File: config.mk
export PLATFORM = asap7
export DESIGN_NAME = mem_arbiter
export DESIGN_NICKNAME = d
export VERILOG_FILES = /design/src/rtl/mem_arbiter.sv
export SDC_FILE = /design/constraint.sdc
export NUM_CORES = 1
export LEC_CHECK = 0
export BUFFER_PORTS_ARGS = -buffer_cell BUFx2_ASAP7_75t_R
export CORE_MARGIN = 1.5
export CORE_UTILIZATION = 29
export CORNER = TC
export DETAILED_ROUTE_END_ITERATION = 6
export MAX_ROUTING_LAYER = M5
export PLACE_DENSITY = 0.85
export SLEW_MARGIN = 20
export SYNTH_ARGS = -nofsm -noshare
export SYNTH_HDL_FRONTEND = slang
export SYNTH_SLANG_ARGS = --single-unit
File: constraint.sdc
# times in ps, capacitances in fF
create_clock -name CLK -period 360 [get_ports CLK]
set_input_delay 54 -clock CLK [delete_from_list [all_inputs] [get_ports CLK]]
set_output_delay 54 -clock CLK [all_outputs]
set_load 0.5 [all_outputs]
File: src/rtl/mem_arbiter.sv
// Two-requester RAM arbiter: data side wins by default, instruction
// side is forced in after STARVE_MAX consecutive data grants.
module mem_arbiter #(
  parameter int WORD_W     = 32,
  parameter int STARVE_MAX = 4
) (
  input  logic              CLK,
  input  logic              nRST,
  input  logic              iREN,
  input  logic [WORD_W-1:0] iaddr,
  output logic              iwait,
  output logic [WORD_W-1:0] iload,
  input  logic              dREN,
  input  logic              dWEN,
  input  logic [WORD_W-1:0] daddr,
  input  logic [WORD_W-1:0] dstore,
  output logic              dwait,
  output logic [WORD_W-1:0] dload,
  output logic              ramREN,
  output logic              ramWEN,
  output logic [WORD_W-1:0] ramaddr,
  output logic [WORD_W-1:0] ramstore,
  input  logic [WORD_W-1:0] ramload,
  input  logic              ram_ready
);

  localparam int CW = $clog2(STARVE_MAX + 1);
  localparam logic [CW-1:0] SMAX = CW'(STARVE_MAX);

  typedef enum logic [1:0] {
    IDLE,
    IGRANT,
    DGRANT
  } state_t;

  state_t        state;
  logic [CW-1:0] starve_cnt;

  logic dreq;
  logic starve;
  logic d_done;
  logic i_done;

  assign dreq   = dREN | dWEN;
  assign starve = iREN & dreq & (starve_cnt == SMAX);
  assign d_done = (state == DGRANT) & dreq & ram_ready;
  assign i_done = (state == IGRANT) & iREN & ram_ready;

  always_ff @(posedge CLK or negedge nRST) begin
    if (!nRST) begin
      state      <= IDLE;
      starve_cnt <= '0;
    end else begin
      case (state)
        IDLE: begin
          if (dreq && !starve)
            state <= DGRANT;
          else if (iREN)
            state <= IGRANT;
        end
        DGRANT: begin
          if (!dreq || ram_ready)
            state <= IDLE;
        end
        IGRANT: begin
          if (!iREN || ram_ready)
            state <= IDLE;
        end
        default: state <= IDLE;
      endcase
      // the count only means something while an instruction fetch waits
      if (!iREN || i_done)
        starve_cnt <= '0;
      else if (d_done && starve_cnt != SMAX)
        starve_cnt <= starve_cnt + 1'b1;
    end
  end

  always_comb begin
    ramREN   = 1'b0;
    ramWEN   = 1'b0;
    ramaddr  = '0;
    ramstore = '0;
    iwait    = 1'b1;
    dwait    = 1'b1;
    iload    = '0;
    dload    = '0;
    case (state)
      DGRANT: begin
        ramaddr = daddr;
        if (dWEN) begin
          ramWEN   = 1'b1;
          ramstore = dstore;
        end else if (dREN) begin
          ramREN = 1'b1;
        end
        dwait = ~d_done;
        if (d_done && !dWEN)
          dload = ramload;
      end
      IGRANT: begin
        ramaddr = iaddr;
        ramREN  = iREN;
        iwait   = ~i_done;
        if (i_done)
          iload = ramload;
      end
      default: ;
    endcase
  end

endmodule

==> results.json, run 1 <==
{
  "status": "finished clean",
  "initial_core_util": 0.301,
  "area_growth_pct": 109,
  "place_congestion": 0.675,
  "rsz0062_at_grt": "false",
  "synth_comb_area_leader": "simple AND/OR/NAND/NOR gates",
  "power.leakage_nw": 43.4,
  "ys_types": 24,
  "grt_pass1_wl_microns": 1600,
  "cp-end-kind": "output port",
  "die_w_microns": 11.1,
  "cts-htree-levels": 1,
  "grt_usage": 0.134,
  "tns_ps": 0,
  "crit_path_top_delay_cell": "DFFASRHQNx1",
  "synth-seq-cells": 5,
  "synth_warnings": 1,
  "cts.sinks": 5,
  "final_area_sq_um": 39.7,
  "cts_tree": "built",
  "vdd_drop_max_v": 0.00119,
  "cp.arrival_ps": 294,
  "crit_family": "buffers and inverters",
  "grt_overflow": 0,
  "yosys.area_share.simple": 0.531,
  "drive_gt1_frac": 0.850,
  "seq_area_sq_um": 1.90,
  "clock_path_buffers": 2,
  "place_hpwl_microns": 1010,
  "dieArea_sq_um": 123,
  "cp-start-kind": "flip-flop",
  "synthAdderAreaFrac": 0,
  "r2r-start": "state[0]",
  "clk_pin_slew_ps": 12,
  "hold_viol": 0,
  "multi_input_area_sq_um": 15.5,
  "synth_compound_area_frac": 0.282,
  "placed_cell_area_sq_um": 39.3,
  "numCtsBuffers": 3,
  "worst-path-max-fanout": 34,
  "synthXorXnorAreaFrac": 0,
  "crit_required_ps": 306,
  "synth_top_area_cell": "AND2x2",
  "finClkSkew_ps": 1.42,
  "wl_m3_microns": 418,
  "critical-path-max-stage-delay_ps": 73,
  "crit_type": "flip-flop to output port",
  "remaining_drc_errors": 0,
  "timing_worst_slew_pin_value_ps": 99.6,
  "netlist_instances": 186,
  "startpoint": "state[0]",
  "cp_cell_sequence": "INVx1, AND2x2, AND3x1, BUFx4, AND2x2, BUFx2",
  "drt_wl_total_microns": 1140,
  "fin_nets": 583,
  "rows": 29,
  "drt_iter0_drc": 60,
  "final_cell_mix": "BUFx2 (269), AND2x2 (99), AO22x1 (32), INVx1 (7)",
  "hp-class": "input pin to asynchronous set/reset pin",
  "grt_pass1_vias": 2986,
  "maxCapViolCount": 0,
  "grt_max_degree": 35,
  "seq_area_frac_synth": 0.0999,
  "max_freq_mhz": 2870,
  "post-route-min-period_ps": 348,
  "vias": 2991,
  "synth_area_leaders": "AND2x2 (46%), AO22x1 (22%), DFFASRHQNx1 (10%), BUFx2 (4.6%), INVx1 (1.6%)",
  "maxSlewViolCount": 0,
  "num_io_pins": 266,
  "place.port_buffers": 265,
  "crit_top_cell": "AND2x2",
  "clk_latency_ps": 36,
  "wl_m2_microns": 391,
  "clockRootBuffer": "BUFx2",
  "cts_setup_buffers": 0,
  "firstDrtPassIters": 2,
  "antenna_cells": 0,
  "highest_layer": "M5",
  "ant_nets": 0,
  "avgSynthCellArea_sq_um": 0.102,
  "path_buf_inv": 3,
  "route.m4.wl_microns": 197,
  "die_height_microns": 11.1,
  "mostFrequentLayoutCell": "BUFx2",
  "core_area_sq_um": 63.0,
  "fillers": 361,
  "fin_crit_sh": 0.967,
  "fin_util": 0.630,
  "wl_per_cell_microns": 2.25,
  "netlist_area_sq_um": 19.0,
  "viasPerCell": 5.91,
  "setup_viol": 0,
  "synth_top_area_frac": 0.457,
  "slew_headroom": 0.689,
  "power_density_nw_per_um2": 5360
}
==> cell type report <==
cell class | count | area share
repair buffers | 268 | 0.494
tie cells | 5 | 0.00551
well taps | 58 | 0.0426
flip-flops and latches | 5 | 0.0478
clock buffers | 4 | 0.00735
multi-input cells | 157 | 0.391
inverters | 9 | 0.0118
==> worst paths after layout <==
kind / to / depth (start not counted) / slack (ps)
worst max-delay path: iload[7] / 6 / 12
worst min-delay path: starve_cnt[1] / 1 / 10
worst max register to register: starve_cnt[0] / 6 / 100
worst min register to register: state[0] / 1 / 79
max in group asynchronous: starve_cnt[0] / 1 / 336
min in group CLK: starve_cnt[1] / 2 / 46
==> state kept, by name, summed over array words and instances, names as in the netlist <==
signal	count
starve_cnt	3
state	2
==> cells in the mapped netlist, drive strengths merged <==
cell type / count
AND4: 4
INV: 9
AOI211: 1
TIEHI: 1
AOI21: 1
AND2: 99
AO21: 1
AO22: 32
AND3: 3
OR3: 2
OA21: 3
OR4: 1
OA211: 2
OAI21: 1
OR2: 1
BUF: 15
AO32: 1
NAND2: 1
NOR2: 3
DFFASRHQN: 5
==> routing by layer <==
metal,up-vias,GRT usage
M5,0,0.0682
M4,120,0.0781
M2,1375,0.192
M6,0,-
M1,1148,-
M7,-,-
M3,348,0.176
==> cell families after synthesis <==
kind of cell	Yosys count
buf+inv	24
simple gates	114
flops	5
other cells	1
compound gates	42
==> through the flow <==
stage / setup WS (ps) / power (mW) / hold slack, ps / cells
finish: 11.9 / 0.213 / 10.3 / 506
global route: 1.75 / 0.225 / 8.64 / 506
CTS: 5.95 / 0.214 / 10.2 / 505
detailed placement: 46.3 / 0.196 / 50.1 / 501
global placement: 52.0 / 0.193 / 50.0 / 501
floorplan: 86.8 / 0.105 / 32.8 / 190
==> power by group <==
group	switching (mW)	leakage, nW	internal (mW)
Clock	0.00698	0.273	0.0111
Sequential	0.00427	0.758	0.0151
Combinational	0.0700	42.3	0.105
Total	0.0812	43.4	0.131
==> timing repair <==
item                                    4_1_cts  5_1_grt
endpoints found under the setup margin        0       33
hold buffers                                  0        0
resized for setup                             0        1
Note: power is estimated with default switching activity, not from simulation.
==> inputs of run 2 (changes only) <==
--- a/config.mk
+++ b/config.mk
@@ -11,7 +11,7 @@
 export CORNER = TC
 export DETAILED_ROUTE_END_ITERATION = 6
 export MAX_ROUTING_LAYER = M5
-export PLACE_DENSITY = 0.85
+export PLACE_DENSITY = 0.88
 export SLEW_MARGIN = 20
 export SYNTH_ARGS = -nofsm -noshare
 export SYNTH_HDL_FRONTEND = slang
==> run 2 against run 1 <==
Clock skew up 0.63 ps. Routed wire length decreased by 0.79%. Critical endpoint is now dload[26]. Register-to-register slack hardly changed. Flip-flop and latch count is the same. Critical path depth decreased by 1.
==> results.json, run 2 (same netlist as run 1, synthesis figures left out) <==
{
  "design_power_total_mw": 0.213,
  "pwr-share-seq": 0.091,
  "setup_viol": 0,
  "num_io_pins": 266,
  "mostFrequentLayoutCell": "BUFx2",
  "slew_headroom": 0.678,
  "fin_ws_ps": 10.9,
  "largest_register_ffs": 3,
  "die_height_microns": 11.1,
  "rsz0062_at_grt": "false",
  "ctsResizeCount": 0,
  "final_cell_mix": "BUFx2 (269), AND2x2 (99), AO22x1 (32), INVx1 (7)",
  "dpl.cell_count": 501,
  "swShare": 0.382,
  "r2r.worst_path.cells": 6,
  "dieArea_sq_um": 123,
  "p_comb_frac": 0.825,
  "finClkSkew_ps": 2.05,
  "post-route-min-period_ps": 349,
  "r2r-start": "state[0]",
  "cts.sinks": 5,
  "cts_setup_buffers": 0,
  "vdd_drop_max_v": 0.00141,
  "initial_core_util": 0.301,
  "power.net_switching_mw": 0.0812,
  "vias": 2947,
  "grt_overflow": 0,
  "status": "finished clean",
  "p_int_mw": 0.131,
  "hp-class": "input pin to asynchronous set/reset pin",
  "drt_iter0_drc": 52,
  "cp-end-kind": "output port",
  "ant_nets": 0,
  "clk_pin_slew_ps": 13,
  "grt_max_degree": 35,
  "wl_per_cell_microns": 2.23,
  "remaining_drc_errors": 0,
  "place.port_buffers": 265,
  "cts-htree-levels": 1,
  "clk_latency_ps": 36,
  "crit_type": "flip-flop to output port",
  "max_freq_mhz": 2860,
  "top_regs": "starve_cnt: 3 flops, state: 2 flops",
  "power_density_nw_per_um2": 5360,
  "rows": 29,
  "cts_tree": "built",
  "timing_worst_slew_pin_value_ps": 103,
  "numCtsBuffers": 3,
  "fin_crit_sh": 0.970,
  "firstDrtPassIters": 4,
  "crit_required_ps": 306,
  "clockRootBuffer": "BUFx2",
  "grt_pass1_wl_microns": 1580,
  "regMostFlops": "starve_cnt",
  "r2r-end": "starve_cnt[0]",
  "viasPerCell": 5.82,
  "area_growth_pct": 109,
  "startpoint": "state[1]",
  "grt_pass1_vias": 2942,
  "drive_gt1_frac": 0.850,
  "place_congestion": 0.659,
  "cp.arrival_ps": 295,
  "cp-endpoint": "dload[26]",
  "rrSetupSlack_ps": 101,
  "cp-start-kind": "flip-flop",
  "worst-path-max-fanout": 16,
  "power.share.clock": 0.084,
  "hold_viol": 0,
  "place_ws_ps": 45.3,
  "power.leakage_nw": 43.3,
  "maxCapViolCount": 0,
  "maxSlewViolCount": 0,
  "clock_path_buffers": 2,
  "cts_hold_buf": 0,
  "place_hpwl_microns": 1000,
  "antenna_cells": 0,
  "grt_usage": 0.132,
  "core_area_sq_um": 63.0,
  "fin_nets": 583,
  "die_w_microns": 11.1,
  "tns_ps": 0,
  "drt_wl_total_microns": 1130,
  "fin_cells": 506
}
run 2: cell types whose count changed in the layout (fill, tap and decap cells not counted):
cell   before  now
BUFx4       1    0
BUFx3       2    3
run 2: power groups by stage:
stage	Combinational (mW)	Sequential, mW	Clock [mW]
after floorplan	0.0862	0.0190	0
after global placement	0.174	0.0194	0
after detailed placement	0.176	0.0195	0
after CTS	0.176	0.0193	0.0179
after global routing	0.186	0.0196	0.0190
final	0.175	0.0194	0.0179
run 2: per-stage QoR:
step / utilization / hold slack (ps) / instance area (sq um)
after detailed placement: 0.623 / 50.1 / 39.3
after floorplan: - / 32.8 / 19.1
final: 0.630 / 10.2 / 39.7
after global placement: 0.623 / 49.8 / 39.3
after CTS: 0.628 / 10.4 / 39.6
after global routing: 0.630 / 9.42 / 39.7
run 2: how the worst min path moves through the flow:
stage                    end  slack [ps]
2_1_floorplan  starve_cnt[0]          33
3_5_place_dp        state[1]          50
3_3_place_gp        state[0]          50
6_report            state[1]          10
5_1_grt        starve_cnt[1]           9
4_1_cts             state[1]          10
run 2: critical path, cell delays in order, from the launching register on:
cell         delay [ps]
DFFASRHQNx1          74
INVx1                28
AND2x2               28
AND4x1               71
AND2x2               36
BUFx2                19
run 2: area by class of cell:
cell class                      instances  area (sq um)
Multi-Input combinational cell        157          15.5
Tie cell                                5         0.219
Clock buffer                            4         0.292
Fill cell                             337          23.3
Inverter                                9         0.467
Sequential cell                         5          1.90
Tap cell                               58          1.69
Timing Repair Buffer                  268          19.6
run 2: routing by layer:
| metal | GRT usage | routed length (microns) |
|---|---|---|
| M7 | - | 0 |
| M6 | - | 0 |
| M5 | 0.0702 | 136 |
| M4 | 0.0833 | 208 |
| M3 | 0.168 | 417 |
| M2 | 0.187 | 365 |
==> inputs of run 3 (changes only) <==
--- a/config.mk
+++ b/config.mk
@@ -6,9 +6,10 @@
 export NUM_CORES = 1
 export LEC_CHECK = 0
 export BUFFER_PORTS_ARGS = -buffer_cell BUFx2_ASAP7_75t_R
-export CORE_MARGIN = 1.5
+export CORE_MARGIN = 1
 export CORE_UTILIZATION = 29
 export CORNER = TC
+export CTS_BUF_LIST = BUFx16f_ASAP7_75t_R
 export DETAILED_ROUTE_END_ITERATION = 6
 export MAX_ROUTING_LAYER = M5
 export PLACE_DENSITY = 0.88
==> run 3 against run 2 <==
Worst setup slack better by 3.1 ps. Flip-flop and latch count unchanged. Total power is 24% higher. Critical path type unchanged.
==> results.json, run 3 (same netlist as run 1, synthesis figures left out) <==
{
  "status": "finished clean",
  "worst-path-max-fanout": 16,
  "dpl.cell_count": 501,
  "busiest_layer": "M2",
  "largest_register_ffs": 3,
  "power.share.clock": 0.263,
  "clockRootBuffer": "BUFx16f",
  "slew_headroom": 0.672,
  "die_height_microns": 10.1,
  "wl_per_cell_microns": 1.94,
  "r2r-end": "starve_cnt[0]",
  "design_power_total_mw": 0.264,
  "fin_cells": 506,
  "crit_top_cell": "AND2x2",
  "path_buf_inv": 2,
  "crit_family": "simple AND/OR/NAND/NOR gates",
  "cts-htree-levels": 1,
  "maxCapViolCount": 0,
  "placed_cell_area_sq_um": 39.3,
  "rows": 29,
  "cp_cell_sequence": "INVx1, AND2x2, AND4x1, AND2x2, BUFx2",
  "grt_pass1_wl_microns": 1380,
  "hp-class": "input pin to asynchronous set/reset pin",
  "p_comb_frac": 0.663,
  "remaining_drc_errors": 0,
  "final_cell_mix": "BUFx2 (265), AND2x2 (99), AO22x1 (32), INVx1 (8)",
  "cts.sinks": 5,
  "place_hpwl_microns": 858,
  "dieArea_sq_um": 102,
  "final_area_sq_um": 40.4,
  "numCtsBuffers": 3,
  "crit_path_top_delay_cell": "AND4x1",
  "grt_usage": 0.139,
  "post-route-min-period_ps": 346,
  "pwr-share-seq": 0.074,
  "fin_nets": 583,
  "vias": 2882,
  "crit_type": "flip-flop to output port",
  "tns_ps": 0,
  "swShare": 0.321,
  "drt_iter0_drc": 101,
  "clock_path_buffers": 2,
  "finClkSkew_ps": 0.683,
  "mostFrequentLayoutCell": "BUFx2",
  "multi_input_area_sq_um": 15.5,
  "cts_setup_buffers": 0,
  "power.net_switching_mw": 0.0846,
  "hold_viol": 0,
  "m4_usage": 0.0649,
  "rrSetupSlack_ps": 100,
  "cp-start-kind": "flip-flop",
  "crit_required_ps": 306,
  "num_io_pins": 266,
  "seq_area_sq_um": 1.90,
  "ctsResizeCount": 0,
  "grtUsagem3": 0.182,
  "r2r.worst_path.cells": 6,
  "use_m2": 0.217,
  "power.leakage_nw": 44.8,
  "core_area_sq_um": 63.0,
  "initial_core_util": 0.301,
  "cts_hold_buf": 0,
  "grt_overflow": 0,
  "ant_nets": 0,
  "critical-path-max-stage-delay_ps": 73,
  "maxSlewViolCount": 0,
  "area_growth_pct": 113,
  "clk_latency_ps": 34,
  "firstDrtPassIters": 3,
  "place_congestion": 0.680,
  "fin_crit_sh": 0.961,
  "regMostFlops": "starve_cnt",
  "r2r-start": "state[0]",
  "grt_pass1_vias": 2922,
  "cts_tree": "built",
  "viasPerCell": 5.70,
  "rsz0062_at_grt": "false",
  "fillers": 330,
  "cp-end-kind": "output port",
  "die_w_microns": 10.1,
  "top_regs": "starve_cnt: 3 flops, state: 2 flops",
  "power_density_nw_per_um2": 6520,
  "grt_max_degree": 35,
  "setup_viol": 0,
  "drt_wl_total_microns": 980,
  "drive_gt1_frac": 0.848,
  "timing_worst_slew_pin_value_ps": 105,
  "max_freq_mhz": 2890,
  "vdd_drop_max_v": 0.00252,
  "antenna_cells": 0,
  "cp.arrival_ps": 292,
  "place.port_buffers": 265,
  "clk_pin_slew_ps": 7,
  "p_int_mw": 0.179
}
==> run 3: how the worst max path moves through the flow <==
| stage | cells after the start | slack [ps] | start | end |
|---|---|---|---|---|
| after floorplan | 5 | 87 | state[1] | dload[10] |
| after CTS | 5 | 6 | state[1] | dload[1] |
| final | 5 | 14 | state[1] | dload[10] |
| after global placement | 5 | 52 | state[1] | dload[5] |
| after global routing | 5 | 3 | state[1] | dload[10] |
| after detailed placement | 5 | 43 | state[1] | dload[1] |
==> run 3: cell type report <==
cell class	count	share of cell area
inverter	9	0.0115
sequential	5	0.0469
tie	5	0.00541
tap	58	0.0418
clock buffer	3	0.0238
clock inverter	1	0.00108
timing repair buffer	268	0.486
multi-input combinational	157	0.384
==> run 3: layer usage <==
layer | wire [microns] | part of all wire
M2 | 315 | 0.32
M4 | 186 | 0.19
M3 | 365 | 0.37
M7 | 0 | 0
M6 | 0 | 0
M5 | 113 | 0.12
==> run 3: power by group through the flow <==
stage / Sequential [mW] / Combinational (mW) / Clock [mW]
after floorplan: 0.0190 / 0.0862 / 0
after global placement: 0.0193 / 0.172 / 0
after detailed placement: 0.0196 / 0.175 / 0
after CTS: 0.0195 / 0.175 / 0.0697
after global routing: 0.0198 / 0.185 / 0.0711
final: 0.0195 / 0.175 / 0.0694
==> run 3: stage by stage <==
step	worst slack (ps)	util	hold WS, ps
final	14.1	0.642	14.0
after global routing	3.14	0.642	14.5
after CTS	6.37	0.640	14.2
after detailed placement	42.7	0.624	50.2
after global placement	51.8	0.624	49.8
after floorplan	86.8	-	32.8
